==> config.mk <==
export PLATFORM = ihp-sg13g2
export DESIGN_NAME = hls_core_arbiter
export DESIGN_NICKNAME = d
export VERILOG_FILES = /design/src/rtl/hls_core_arbiter.sv
export SDC_FILE = /design/constraint.sdc
export NUM_CORES = 1
export LEC_CHECK = 0
export ABC_AREA = 1
export ABC_CLOCK_PERIOD_IN_PS = 3560
export BUFFER_PORTS_ARGS = -buffer_cell sg13g2_buf_2
export CAP_MARGIN = 10
export CORE_MARGIN = 24
export CORE_UTILIZATION = 55
export DETAILED_ROUTE_END_ITERATION = 16
export PLACE_DENSITY = 0.91
export REMOVE_ABC_BUFFERS = 1
export SETUP_SLACK_MARGIN = 0.02
export SYNTH_ARGS = -nofsm -noshare
export SYNTH_HDL_FRONTEND = slang
export SYNTH_SLANG_ARGS = --single-unit
==> constraint.sdc <==
create_clock -name CLK -period 3.56 [get_ports CLK]
set_clock_uncertainty 0.15 [all_clocks]
set_input_delay 0.178 -clock CLK [delete_from_list [all_inputs] [get_ports CLK]]
set_output_delay 0.178 -clock CLK [all_outputs]
set_load 0.01 [all_outputs]
==> src/rtl/hls_core_arbiter.sv <==
// hls_core_arbiter: round-robin sharing of one ap_ctrl_hs HLS core.
// Optional watchdog enabled by defining HCA_TIMEOUT_EN.
`timescale 1ns/1ps
module hls_core_arbiter #(
  parameter int NREQ    = 4,
  parameter int NUM_W   = 10,
  parameter int RES_W   = 4,
  parameter int TIMEOUT = 1024
) (
  input  logic                  CLK,
  input  logic                  RESET,
  input  logic [NREQ-1:0]       req,
  input  logic [NREQ*NUM_W-1:0] req_num,
  output logic [NREQ-1:0]       gnt,
  output logic [NREQ-1:0]       rsp_vld,
  output logic [RES_W-1:0]      rsp_data,
  output logic                  rsp_err,
  output logic                  ap_start,
  output logic [NUM_W-1:0]      ap_num,
  input  logic                  ap_idle,
  input  logic                  ap_ready,
  input  logic                  ap_done,
  input  logic [RES_W-1:0]      ap_res,
  input  logic                  ap_res_vld,
  output logic                  core_rst
);

  localparam int IW = $clog2(NREQ);

  if (NREQ < 2 || NREQ > 8 || TIMEOUT < 2) begin : g_bad_param
    $error("hls_core_arbiter: parameter out of range");
  end

  typedef enum logic [2:0] {
    S_IDLE,
    S_START,
    S_WAIT,
    S_RESP,
    S_TRST
  } state_t;

  state_t           r_state;
  logic [IW-1:0]    r_ptr;
  logic [IW-1:0]    r_owner;
  logic [NREQ-1:0]  r_gnt;
  logic [NREQ-1:0]  r_rsp_vld;
  logic [NUM_W-1:0] r_num;
  logic [RES_W-1:0] r_data;
  logic             r_start;
  logic             r_seen;

  logic [IW-1:0]    w_win;
  logic [IW:0]      w_sum;
  logic             w_any;
  logic             w_busy;
  logic [NREQ-1:0]  w_win_oh;
  logic [NREQ-1:0]  w_own_oh;
  logic [IW-1:0]    w_ptr_nxt;
  logic [NUM_W-1:0] w_nums [NREQ];

`ifdef HCA_TIMEOUT_EN
  localparam int TW = $clog2(TIMEOUT + 1);
  logic [TW-1:0] r_tcnt;
  logic          r_crst;
  logic          r_tph;
  logic          r_err;
  assign core_rst = r_crst;
  assign rsp_err  = r_err;
`else
  assign core_rst = 1'b0;
  assign rsp_err  = 1'b0;
`endif

  for (genvar gi = 0; gi < NREQ; gi++) begin : g_num
    assign w_nums[gi] = req_num[gi*NUM_W +: NUM_W];
  end

  // Scan downward so the nearest set request after the pointer wins.
  always_comb begin
    w_win = r_ptr;
    w_any = 1'b0;
    w_sum = '0;
    for (int k = NREQ - 1; k >= 0; k--) begin
      w_sum = {1'b0, r_ptr} + (IW+1)'(k);
      if (w_sum >= (IW+1)'(NREQ))
        w_sum = w_sum - (IW+1)'(NREQ);
      if (req[w_sum[IW-1:0]]) begin
        w_win = w_sum[IW-1:0];
        w_any = 1'b1;
      end
    end
  end

  assign w_win_oh  = NREQ'(1) << w_win;
  assign w_own_oh  = NREQ'(1) << r_owner;
  assign w_ptr_nxt = (w_win == IW'(NREQ - 1)) ? '0 : w_win + 1'b1;
  assign w_busy    = (r_state == S_START) || (r_state == S_WAIT);

  always_ff @(posedge CLK) begin
    if (RESET) begin
      r_state   <= S_IDLE;
      r_ptr     <= '0;
      r_owner   <= '0;
      r_gnt     <= '0;
      r_rsp_vld <= '0;
      r_num     <= '0;
      r_data    <= '0;
      r_start   <= 1'b0;
      r_seen    <= 1'b0;
`ifdef HCA_TIMEOUT_EN
      r_tcnt    <= '0;
      r_crst    <= 1'b0;
      r_tph     <= 1'b0;
      r_err     <= 1'b0;
`endif
    end else begin
      r_gnt     <= '0;
      r_rsp_vld <= '0;

      // An early hbits_ap_vld result takes priority over ap_res at done.
      if (w_busy) begin
        if (ap_res_vld) begin
          r_data <= ap_res;
          r_seen <= 1'b1;
        end else if (ap_done && !r_seen) begin
          r_data <= ap_res;
        end
      end

      unique case (r_state)
        S_IDLE: begin
          if (w_any && ap_idle) begin
            r_state <= S_START;
            r_gnt   <= w_win_oh;
            r_num   <= w_nums[w_win];
            r_owner <= w_win;
            r_start <= 1'b1;
            r_ptr   <= w_ptr_nxt;
            r_seen  <= 1'b0;
          end
        end
        S_START: begin
          if (ap_ready || ap_done)
            r_start <= 1'b0;
          if (ap_done) begin
            r_state   <= S_RESP;
            r_rsp_vld <= w_own_oh;
          end else if (ap_ready) begin
            r_state <= S_WAIT;
          end
        end
        S_WAIT: begin
          if (ap_done) begin
            r_state   <= S_RESP;
            r_rsp_vld <= w_own_oh;
          end
        end
        S_RESP: begin
          r_state <= S_IDLE;
        end
`ifdef HCA_TIMEOUT_EN
        S_TRST: begin
          if (r_tph) begin
            r_crst    <= 1'b0;
            r_err     <= 1'b1;
            r_data    <= '0;
            r_rsp_vld <= w_own_oh;
            r_state   <= S_RESP;
          end else begin
            r_tph <= 1'b1;
          end
        end
`endif
        default: begin
          r_state <= S_IDLE;
        end
      endcase

`ifdef HCA_TIMEOUT_EN
      if (w_busy) begin
        r_tcnt <= r_tcnt + 1'b1;
        if (!ap_done && r_tcnt == TW'(TIMEOUT - 1)) begin
          r_state <= S_TRST;
          r_start <= 1'b0;
          r_crst  <= 1'b1;
          r_tph   <= 1'b0;
        end
      end else begin
        r_tcnt <= '0;
      end
      if (r_state == S_RESP)
        r_err <= 1'b0;
`endif
    end
  end

  assign gnt      = r_gnt;
  assign rsp_vld  = r_rsp_vld;
  assign rsp_data = r_data;
  assign ap_start = r_start;
  assign ap_num   = r_num;

endmodule
-- Yosys cells after proc, flatten, opt, wreduce, memory -nomap -nowiden
Index checks and enable logic that the tools add are counted.
- bits in registers: 31
- input port bits: 54
- output and inout port bits: 25
- logic and storage cells: 93
- add/subtract/negate cells: 8
- magnitude comparators: 9
- equality and inequality tests: 7
- shift operators: 2
- multiplexer cells: 38
- bitwise gates (word level): 5
- reductions and logical operators: 15
- operators by type and width (cell ; number):
    binary-select mux 10 bit (select 2 bit) ; 1
    two-way mux 10 bit ; 2
    two-way mux 2 bit ; 9
    two-way mux 1 bit ; 14
    greater-or-equal comparator 3 bit, second input constant ; 4
    < comparator 2 x 3 -> 1 bit, second input constant ; 4
    two-way mux 3 bit ; 4
    case mux 3 bit (3 select lines) ; 1
    binary-select mux 1 bit (select 2 bit) ; 4
    two-way mux 4 bit ; 2
    left shift 1 x 2 -> 4 bit, first input constant ; 2
    subtractor 2 x 1 -> 2 bit, second input constant ; 4
    adder 2 x 2 -> 3 bit, second input constant ; 2
    AND reduction 3 bit ; 2
    OR reduction 3 bit ; 2
    inequality test 2 bit, second input constant ; 2
    inverter 1 bit ; 4
    AND reduction 2 bit ; 2
    nonzero test 2 bit ; 2
    adder 2 x 1 -> 3 bit, second input constant ; 1
    == test 3 x 1 -> 1 bit, second input constant ; 1
    == test 3 x 2 -> 1 bit, second input constant ; 1
    greater-or-equal comparator 2 x 3 -> 1 bit, second input constant ; 1
    logical NOT 3 bit ; 1
    10 further kinds ; 12

-- Depth between registers and ports, before layout
Gate-level depths: netlist of the first run.
- word-level depth: 13
- gate-level depth with buffers: 16
- depth with buffers taken out: 15

-- Worst setup path before layout of the first run
Ideal clock, no wire load.
- kind: register to register
- from: register r_ptr[0]
- to: register r_num[0], in the netlist ap_num[0]
- setup time: 0.118 ns
- data arrival time: 1.106 ns
- data required time: 3.292 ns
- path slack: 2.186 ns
- stages on the path, launching flop included: 13
- path buffers: 1
- period minus slack after synthesis: 1.374 ns
- cells stage by stage: dfrbpq_1 > buf_16 > xnor2_1 > and2_1 > nor2_2 > nand2_2 > nor2_2 > nor2b_2 > nor2b_2 > nand2_1 > nand2_1 > nand2_1 > nand2_1
- longest elaborated chain between the ends: 13
- elaborated cells on any way between the ends: 37
- classes of those cells: 7 x add/sub; 4 x order compare; 23 x mux; 1 x bitwise; 2 x reduce/logical
- ends and longest elaborated chain (what ; line ; RTL):
    start, declared ; 43 ; logic [IW-1:0] r_ptr;
    start signal, assigned ; 138 ; r_ptr <= w_ptr_nxt;
    adder 2 x 2 -> 3 bit ; 84 ; w_sum = {1'b0, r_ptr} + (IW+1)'(k);
    greater-or-equal comparator 3 bit / subtractor 2 x 1 -> 2 bit (equally long branches) ; 85, 86 ;
    two-way mux 2 bit ; 85 ; if (w_sum >= (IW+1)'(NREQ))
    binary-select mux 1 bit (select 2 bit) ; 87 ; if (req[w_sum[IW-1:0]]) begin
    two-way mux 1 bit (implied by the code) ; 87 ;
    two-way mux 2 bit (4 in a row) ; 87 ;
    inverter 2 -> 3 bit (implied by the code) ; 135 ; r_num <= w_nums[w_win];
    binary-select mux 10 bit (select 2 bit) ; 135 ;
    two-way mux 10 bit (implied by the code) (2 in a row) ; 135 ;
    end signal, assigned ; 135 ;
    end, declared ; 47 ; logic [NUM_W-1:0] r_num;
Parallel ways exist; a longest one is shown, timed or not. The select of a mux whose other input is x is not followed.
A chain may end at the register's enable or synchronous reset.

-- Final worst setup path of the first run
- from: register r_ptr[0]
- to: register r_num[3], in the netlist ap_num[3]
Same word-level chain as after synthesis.

==> out/qor.txt, run 1 <==
status = completed
first drt pass iteration count = 4
slew at the pin with the worst max-slew slack = 0.304 ns
Seq. cell area = 0.00147 mm²
first-pass GRT wire length = 11.6 mm
pins over their fanout limit = 0
CTS H-Tree Depth = 3
Net count, final = 427
Crit Path Class = reg2reg
Overflow after GRT = 0
per-cell routed wire length = 20.6 µm
CP arrival = 1.90 ns
Max Freq = 0.511 GHz
FF+latch count, synth = 30
hold crit path type = in2reg
Max clock buf depth = 2
Core Area = 0.00591 mm²
Worst-Skew Late Latency = 0.21 ns
Routed Antenna Nets = 0
critical path peak fanout = 8
Clk Tree Root Cell = buf_4
Yosys Warn Count = 1
Lkg Pwr = 116 nW
Die Ht = 126 µm
CTS-repair resized insts = 0
Total Routing Usage GR = 0.0675
placer's final routability congestion estimate = 0.526
layout cell share with drive strength beyond 1 = 0.282
max cap viols = 0
die footprint = 0.0160 mm²
crit share post-route = 0.549
Vias per Instance = 4.87
Synth cell types = 28
Setup TNS = 0 ns
max-slew violations = 0
Core Rows = 20
crit path launch type = flop
Critical Path RT = 3.51 ns
Initial Utilization = 0.572
DRC viols = 0
CP max stage cell = dfrbpq_1
vias in the first global route = 1823
Area Overhead vs Synth = 29.8%
final hold vios = 0
IO buf count = 76
slowest stage delay, CP = 0.22 ns
maximum VDD drop = 7340 µV
wirelength, routed = 7.69 mm
pwr dens = 308 mW/mm²
Sink Count = 30
CTS tree = built
Rel. slew slack = 0.879
final hold slack = 0.0210 ns
Top Ports = 79
crit-path most repeated cell = nand2_1
Seq/Total Area, Yosys = 0.434
dpl hpwl = 6.59 mm
initial antenna violation count = 0
CTS Buf Count = 9
minimum clock period = 1.96 ns
setup bufs post-CTS = 0
DR iter-0 viols = 113
hold buffers post-CTS = 1
clk slew on worst S/H paths = 0.04 ns
Synth Area per Inst = 13.3 µm²
fillcell total = 321
# setup viols final = 0
pin count of the biggest net entering global routing = 9
multi-input logic area = 0.00164 mm²
# Taps = 0
RSZ-0062 raised after global routing = no
Ant. Diodes = 0
Vias = 1816
CP Capture Type = flop
Chip Width = 126 µm
synthesized area = 0.00339 mm²
Post-Syn Instances = 255
crit-path cells = buf_1 > inv_4 > nor2_1 > nor3_1 > nor2b_1 > nand2_1 > nand2_1 > nand2_2 > nand2_2 > buf_1 > buf_1 > nand2_1 > nand2_1 > nand2_1 > nand2_1 > nor2b_1 > nor2b_1
==> cell families (layout without fill, tap and decap cells) <==
kind of cell / count (synthesis) / after routing / share of synthesized area
buffers and inverters: 30 / 118 / 0.0766
other: 2 / 32 / 0.00429
xor gates and xnor gates: 2 / 2 / 0.00857
and+or+nand+nor: 160 / 160 / 0.390
AOI/OAI and AO/OA: 31 / 31 / 0.0868
DFF: 30 / 30 / 0.434
==> Yosys cell counts <==
| library cell | instances | share of area |
|---|---|---|
| nor3_1 | 10 | 0.027 |
| nor3_2 | 1 | 0.0048 |
| tielo | 1 | 0.0021 |
| a21oi_1 | 14 | 0.038 |
| buf_2 | 2 | 0.0054 |
| nand2_1 | 79 | 0.17 |
| a21o_1 | 1 | 0.0038 |
| tiehi | 1 | 0.0021 |
| inv_4 | 2 | 0.0064 |
| xnor2_1 | 1 | 0.0043 |
| nor2b_2 | 3 | 0.011 |
| nor2b_1 | 15 | 0.040 |
| inv_1 | 17 | 0.027 |
| buf_8 | 1 | 0.0070 |
| nor2_1 | 17 | 0.036 |
| nand2_2 | 8 | 0.026 |
| buf_4 | 1 | 0.0043 |
| nand2b_1 | 5 | 0.013 |
| nand3_1 | 15 | 0.040 |
| and2_1 | 2 | 0.0054 |
| xor2_1 | 1 | 0.0043 |
| a22oi_1 | 5 | 0.016 |
| inv_2 | 1 | 0.0021 |
| buf_16 | 1 | 0.013 |
| buf_1 | 5 | 0.011 |
| dfrbpq_1 | 30 | 0.43 |
| o21ai_1 | 11 | 0.029 |
| nor2_2 | 5 | 0.016 |
==> routing by layer <==
layer / vias to the layer above / routed length, µm / share of wire / GRT usage
Metal1: 1036 / - / - / -
Metal2: 732 / 4340 / 0.56 / 0.185
Metal3: 48 / 3070 / 0.40 / 0.0960
Metal4: 0 / 272 / 0.035 / 0
Metal5: - / 0 / 0 / 0
==> through the flow <==
| stage | util | total power (W) | cells | setup WS [ns] | cell area [µm²] |
|---|---|---|---|---|---|
| floorplan | - | 0.000998 | 275 | 1.96 | 3470 |
| global placement | 0.713 | 0.00117 | 360 | 1.74 | 4220 |
| detailed placement | 0.713 | 0.00119 | 360 | 1.64 | 4220 |
| CTS | 0.740 | 0.00136 | 372 | 1.63 | 4380 |
| global route | 0.743 | 0.00145 | 373 | 1.45 | 4390 |
| finish | 0.743 | 0.00135 | 373 | 1.60 | 4390 |
==> worst max-delay path: cells and delay by family (launching register included) <==
| kind | cells | cell delay (ns) |
|---|---|---|
| flip-flops | 1 | 0.22 |
| buffers and inverters | 4 | 0.59 |
| AND/OR/NAND/NOR | 13 | 0.87 |
==> where the power goes <==
| group | switching (W) | internal [W] |
|---|---|---|
| sequential | 0.0000328 | 0.000593 |
| clock | 0.0000748 | 0.0000937 |
| combinational | 0.000344 | 0.000214 |
==> path summary, 6_finish.rpt <==
path / slack [ns] / endpoint / start / depth (start not counted)
setup reg to reg: 1.60 / ap_num[3]$_SDFFE_PP0P_ / r_ptr[0]$_SDFFE_PP0P_ / 17
setup / recovery: 1.60 / ap_num[3]$_SDFFE_PP0P_ / r_ptr[0]$_SDFFE_PP0P_ / 17
hold reg to reg: 0.12 / rsp_vld[0]$_SDFF_PP0_ / r_owner[1]$_SDFFE_PP0P_ / 1
hold / removal: 0.02 / rsp_data[2]$_SDFFE_PP0P_ / ap_res[2] / 3
==> registers in the layout, summed over array words and instances, names as in the netlist <==
| signal | cells |
|---|---|
| r_seen | 1 |
| rsp_vld | 4 |
| ap_num | 10 |
| r_state | 2 |
| r_owner | 2 |
| rsp_data | 4 |
| ap_start | 1 |
| r_ptr | 2 |
| gnt | 4 |
==> layout by cell type (no fill, tap or decap) <==
cell / count
inv_2: 1
tielo: 2
nor2_2: 5
nand2_1: 79
nor3_1: 10
inv_1: 19
a22oi_1: 5
dlygate4sd3_1: 2
buf_1: 9
a21oi_1: 14
xnor2_1: 1
dfrbpq_1: 30
nor2b_1: 15
and2_1: 2
nor2_1: 17
inv_4: 2
tiehi: 30
xor2_1: 1
nor3_2: 1
nand2b_1: 5
buf_2: 76
buf_4: 9
o21ai_1: 11
nand3_1: 15
nand2_2: 8
nor2b_2: 3
a21o_1: 1
==> layout make-up <==
| class | instances | share of cell area |
|---|---|---|
| multi-input combinational | 193 | 0.374 |
| sequential | 30 | 0.334 |
| timing repair buffer | 87 | 0.179 |
| tie | 32 | 0.0528 |
| clock buffer | 9 | 0.0297 |
| inverter | 20 | 0.0277 |
| clock inverter | 2 | 0.00248 |
Note: power is estimated with default switching activity, not from simulation.
==> run 2: changes to the inputs <==
Settings changed: ABC_CLOCK_PERIOD_IN_PS 3560 to 1670, CORE_UTILIZATION 55 to 46, PLACE_DENSITY 0.91 to 0.81.
Clock period 3.56 ns to 1.67 ns, I/O delays scaled along.
==> run 2 against run 1 <==
  * Cell count is 6.7% higher
  * First-iteration DRC count is 17% higher
  * Routed wire length is 6.9% higher
  * Power is 130% higher
==> out/qor.txt, run 2 (synthesis results as in run 1) <==
Largest register FFs = 10 (unchanged)
Area Overhead vs Synth = 40.3%
Die Ht = 134 µm (+5.8%)
crit share post-route = 0.944 (+0.394)
maximum VDD drop = 8130 µV (+11%)
Critical Path RT = 1.61 ns (-1.90 ns)
pin count of the biggest net entering global routing = 9 (unchanged)
Vias per Instance = 4.88 (+0.22%)
Chip Width = 134 µm (+5.8%)
Core Area = 0.00711 mm² (+20%)
# setup viols final = 0 (unchanged)
first-pass GRT wire length = 12.2 mm (+5.1%)
Crit Path Class = reg2reg
initial antenna violation count = 0 (unchanged)
hold crit path type = in2reg
first drt pass iteration count = 4 (unchanged)
PnR worst setup slack = 0.0943 ns (-1.51 ns)
max-slew violations = 0 (unchanged)
clk slew on worst S/H paths = 0.04 ns (about the same)
Rel. slew slack = 0.867 (-0.0122)
Top Ports = 79 (unchanged)
placer's final routability congestion estimate = 0.568 (+8.0%)
final hold vios = 0 (unchanged)
Setup TNS = 0 ns (unchanged)
RSZ-0062 raised after global routing = yes
die footprint = 0.0179 mm² (+12%)
CP Capture Type = flop
crit-path most repeated cell = nor2_2
CTS H-Tree Depth = 3 (unchanged)
wirelength, routed = 8.22 mm (+6.9%)
Routed Antenna Nets = 0 (unchanged)
CP max stage cell = dfrbpq_2
crit path launch type = flop
dpl hpwl = 6.43 mm (-2.4%)
DRC viols = 0 (unchanged)
pwr dens = 645 mW/mm² (+110%)
CTS tree = built
slew at the pin with the worst max-slew slack = 0.334 ns (+0.0306 ns)
CP arrival = 1.52 ns (-0.38 ns)
critical path peak fanout = 8 (unchanged)
Total Routing Usage GR = 0.0626 (-0.00490)
Core Rows = 22 (+10%)
CP Buf/Inv Count = 2 (-2)
Ant. Diodes = 0 (unchanged)
delay-heaviest family, CP = simple AND/OR/NAND/NOR gates
Sink Count = 30 (unchanged)
layout cell share with drive strength beyond 1 = 0.296 (+0.0150)
Initial Utilization = 0.477 (-0.0959)
Overflow after GRT = 0 (unchanged)
Layout Cells excl Fill = 398 (+6.7%)
per-cell routed wire length = 20.6 µm (+0.17%)
DR iter-0 viols = 132 (+17%)
fin util = 0.669 (-0.0744)
max cap viols = 0 (unchanged)
placed cell count = 364 (+1.1%)
Max clock buf depth = 2 (unchanged)
vias in the first global route = 1975 (+8.3%)
Lkg Pwr = 176 nW (+51%)
crit-path cells = xnor2_1 > buf_1 > a21oi_2 > nor2_2 > nand2_2 > nor2_2 > nor2b_2 > buf_1 > nand3_1 > nor2_2 > a21oi_1 > nand2b_1
minimum clock period = 1.58 ns (-0.381 ns)
Clk Tree Root Cell = buf_4
post-route cell area = 0.00475 mm² (+8.1%)
# Taps = 0 (unchanged)
status = completed
Max Freq = 0.635 GHz (+24%)
commonest non-fill, non-tap cell in the layout = buf_2
CTS Buf Count = 9 (unchanged)
most frequent cells in the layout = buf_2 (80), nand2_1 (78), tiehi (30), dfrbpq_1 (28), inv_1 (19)
IO buf count = 76 (unchanged)
slowest stage delay, CP = 0.23 ns (about the same)
Vias = 1942 (+6.9%)
Post-Place Setup Slack = 0.0570 ns (-1.59 ns)
placed cell areas = 0.00426 mm² (+1.0%)
Net count, final = 452 (+5.9%)
pins over their fanout limit = 0 (unchanged)
Worst-Skew Late Latency = 0.21 ns (about the same)
==> run 2: changes by cell type in the layout (fill, tap and decap cells not counted), moves of 2 or more <==
| cell | previous run | this run |
|---|---|---|
| buf_1 | 9 | 14 |
| buf_2 | 76 | 80 |
| buf_4 | 9 | 11 |
| dfrbpq_1 | 30 | 28 |
| dfrbpq_2 | 0 | 2 |
| dlygate4sd3_1 | 2 | 15 |
==> run 2: power by group <==
part / switching [W] / internal [W] / total [W]
registers: 0.0000795 / 0.00127 / 0.00135
logic: 0.000775 / 0.000573 / 0.00135
clock network: 0.000167 / 0.000200 / 0.000367
==> run 2: through the flow <==
stage	total power, W	hold WS, ns
final	0.00306	0.00968
after global routing	0.00328	0.0137
after CTS	0.00298	0.00375
after detailed placement	0.00258	0.114
after global placement	0.00255	0.104
after floorplan	0.00213	-0.0138
==> run 2: final cells by class <==
| cell class | count | area, µm² |
|---|---|---|
| Fill cell | 378 | 2360 |
| Multi-Input combinational cell | 193 | 1660 |
| Sequential cell | 30 | 1470 |
| Timing Repair Buffer | 112 | 1120 |
| Tie cell | 32 | 232 |
| Clock buffer | 9 | 131 |
| Inverter | 20 | 122 |
| Clock inverter | 2 | 10.9 |
==> run 2: worst paths after layout <==
path,start,endpoint,slack (ns),depth (start not counted)
hold reg to reg,r_owner[1]$_SDFFE_PP0P_,rsp_vld[0]$_SDFF_PP0_,0.13,1
hold / removal,req_num[2],ap_num[2]$_SDFFE_PP0P_,0.01,5
setup / recovery,r_ptr[0]$_SDFFE_PP0P_,r_ptr[1]$_SDFFE_PP0P_,0.09,12
setup reg to reg,r_ptr[0]$_SDFFE_PP0P_,r_ptr[1]$_SDFFE_PP0P_,0.09,12
==> run 2: repair_timing <==
item / 4_1_cts / 5_1_grt
gates resized for setup: 0 / 10
setup endpoints to repair: 0 / 15
setup buffers: 0 / 8
hold endpoints to repair: 12 / 0
hold buffers: 15 / 0
==> run 2: worst min-delay path, stage by stage <==
cell	delay [ns]
buf_2	0.06
nand2_1	0.04
o21ai_1	0.05
a22oi_1	0.07
nand2_1	0.05
==> run 2: layer usage <==
metal	routed length [µm]	global-route usage	share of wire	vias to the layer above
Metal1	-	-	-	1088
Metal2	4540	0.160	0.55	799
Metal3	3340	0.0963	0.41	51
Metal4	299	0.00208	0.036	4
Metal5	36	0	0.0044	-
==> run 3: changes to the inputs <==
Settings changed: ABC_CLOCK_PERIOD_IN_PS 1670 to 1800, CORE_UTILIZATION 46 to 29, PLACE_DENSITY 0.81 to 0.54.
Clock period 1.67 ns to 1.8 ns, I/O delays scaled along.
==> run 3 against run 2 <==
  * Die area increased by 36%
  * Core utilization decreased by 24 points
  * Combinational power decreased by 15%
  * Sequential cell count unchanged
  * Clock-buffer cell count unchanged
  * Worst hold slack improved by 0.0038 ns
  * Clock power decreased by 4%
  * Global-route usage decreased by 1.5 points
  * Worst setup slack improved by 0.10 ns
  * Critical path type unchanged
  * Largest cell class unchanged
  * Highest routed layer is now Metal4
==> out/qor.txt, run 3 (synthesis results as in run 1) <==
most frequent cells in the layout = nand2_1 (79), buf_2 (78), tiehi (30), dfrbpq_1 (29), dlygate4sd3_1 (20)
vias in the first global route = 1998 (+1.2%)
CTS tree = built
r2r worst-path depth = 11 (-1)
Max clock buf depth = 2 (unchanged)
Max Freq = 0.624 GHz (-1.6%)
pins over their fanout limit = 0 (unchanged)
Ant. Diodes = 0 (unchanged)
placer's final routability congestion estimate = 0.546 (-4.0%)
commonest non-fill, non-tap cell in the layout = nand2_1
layout cell share with drive strength beyond 1 = 0.277 (-0.0198)
fillcell total = 746 (+97%)
crit path launch type = flop
Area Overhead vs Synth = 39.8%
DRC viols = 0 (unchanged)
PnR worst setup slack = 0.198 ns (+0.104 ns)
Die Ht = 156 µm (+17%)
pin count of the biggest net entering global routing = 9 (unchanged)
crit share post-route = 0.890 (-0.0535)
FF-to-FF End = ap_num[7]$_SDFFE_PP0P_
Overflow after GRT = 0 (unchanged)
Routed Antenna Nets = 0 (unchanged)
hold crit path type = in2reg
minimum clock period = 1.60 ns (+0.0264 ns)
wirelength, routed = 8.28 mm (+0.78%)
min-delay src = req_num[22]
Layout Cells excl Fill = 394 (-1.0%)
CP arrival = 1.56 ns (+0.04 ns)
R2R setup slack = 0.20 ns (+0.10 ns)
Setup TNS = 0 ns (unchanged)
CP Capture Type = flop
Setup crit start = r_ptr[0]$_SDFFE_PP0P_
Net count, final = 448 (-0.88%)
Total Routing Usage GR = 0.0479 (-0.0147)
IO buf count = 76 (unchanged)
CTS Buf Count = 9 (unchanged)
final hold vios = 0 (unchanged)
per-cell routed wire length = 21.0 µm (+1.8%)
pwr dens = 580 mW/mm² (-10%)
worst r2r src = r_ptr[0]$_SDFFE_PP0P_
Clk Tree Root Cell = buf_4
Initial Utilization = 0.307 (-0.169)
maximum VDD drop = 11400 µV (+40%)
multi-input logic area = 0.00164 mm² (-0.88%)
fin util = 0.429 (-0.239)
Largest register FFs = 10 (unchanged)
dpl hpwl = 6.70 mm (+4.2%)
status = completed
slew at the pin with the worst max-slew slack = 0.316 ns (-0.0177 ns)
initial antenna violation count = 0 (unchanged)
Vias = 1835 (-5.5%)
Seq. cell area = 0.00147 mm² (-0.12%)
Chip Width = 156 µm (+17%)
hold depth = 5 (unchanged)
first-pass GRT wire length = 12.7 mm (+4.2%)
Core Area = 0.0110 mm² (+55%)
Post-Place Setup Slack = 0.141 ns (+0.0835 ns)
RSZ-0062 raised after global routing = no
Vias per Instance = 4.66 (-4.6%)
max-slew violations = 0 (unchanged)
critical path peak fanout = 7 (-1)
first drt pass iteration count = 4 (unchanged)
placed cell count = 360 (-1.1%)
DR iter-0 viols = 88 (-33%)
max cap viols = 0 (unchanged)
die footprint = 0.0244 mm² (+36%)
Core Rows = 27 (+23%)
CTS H-Tree Depth = 3 (unchanged)
# Taps = 0 (unchanged)
clk slew on worst S/H paths = 0.04 ns (about the same)
# setup viols final = 0 (unchanged)
Rel. slew slack = 0.874 (+0.00706)
Top Ports = 79 (unchanged)
Lkg Pwr = 409 nW (+130%)
Worst-Skew Late Latency = 0.22 ns (about the same)
Crit Path Class = reg2reg
Critical Path RT = 1.76 ns (+0.15 ns)
Sink Count = 30 (unchanged)
worst hold endpoint = ap_num[2]$_SDFFE_PP0P_
## run 3: routing by layer
metal / vias to the layer above / GRT usage / wire length (µm)
Metal1: 1074 / - / -
Metal2: 757 / 0.115 / 4460
Metal3: 4 / 0.0806 / 3790
Metal4: 0 / 0 / 28
Metal5: - / 0 / 0
## run 3: what timing repair did
| item | CTS | global route |
|---|---|---|
| setup endpoints to repair | 0 | 11 |
| setup buffers | 0 | 3 |
| hold endpoints to repair | 12 | 0 |
| hold buffers | 20 | 0 |
| gates resized for setup | 0 | 1 |
## run 3: final cells by class
class | count | share of cell area
Clock inverter | 2 | 0.00230
Sequential cell | 30 | 0.311
Timing Repair Buffer | 108 | 0.237
Clock buffer | 9 | 0.0276
Multi-Input combinational cell | 193 | 0.347
Inverter | 20 | 0.0257
Tie cell | 32 | 0.0491
## run 3: worst max path at each step
stage	to	slack, ns	depth (start not counted)
2_1_floorplan	r_ptr[1]$_SDFFE_PP0P_	0.20	12
3_3_place_gp	ap_num[8]$_SDFFE_PP0P_	0.16	11
4_1_cts	ap_num[5]$_SDFFE_PP0P_	0.12	15
5_1_grt	ap_num[0]$_SDFFE_PP0P_	0.02	15
3_5_place_dp	ap_num[5]$_SDFFE_PP0P_	0.14	15
6_report	ap_num[7]$_SDFFE_PP0P_	0.20	11
## run 3: report_power, final
part	internal (W)	switching [W]	total, W
registers	0.00117	0.0000715	0.00125
logic	0.000475	0.000672	0.00115
clock network	0.000186	0.000167	0.000353
total	0.00183	0.000911	0.00275
## run 3: critical path, cell delays in order, from the launching register on
cell      delay (ns)
dfrbpq_2        0.24
buf_1           0.13
nand2_1         0.08
a21oi_1         0.14
nor2_2          0.08
nand2_2         0.04
nor2_2          0.03
nor2b_2         0.13
inv_2           0.12
nor3_2          0.20
nand2b_1        0.10
nand2_1         0.05
## run 3: stage by stage
| stage | total power, W | cell area, µm² | hold slack [ns] |
|---|---|---|---|
| final | 0.00275 | 4730 | 0.0135 |
| after global routing | 0.00298 | 4730 | 0.00443 |
| after CTS | 0.00275 | 4690 | 0.000661 |
| after detailed placement | 0.00236 | 4220 | 0.112 |
| after global placement | 0.00235 | 4220 | 0.109 |
| after floorplan | 0.00197 | 3470 | -0.00728 |
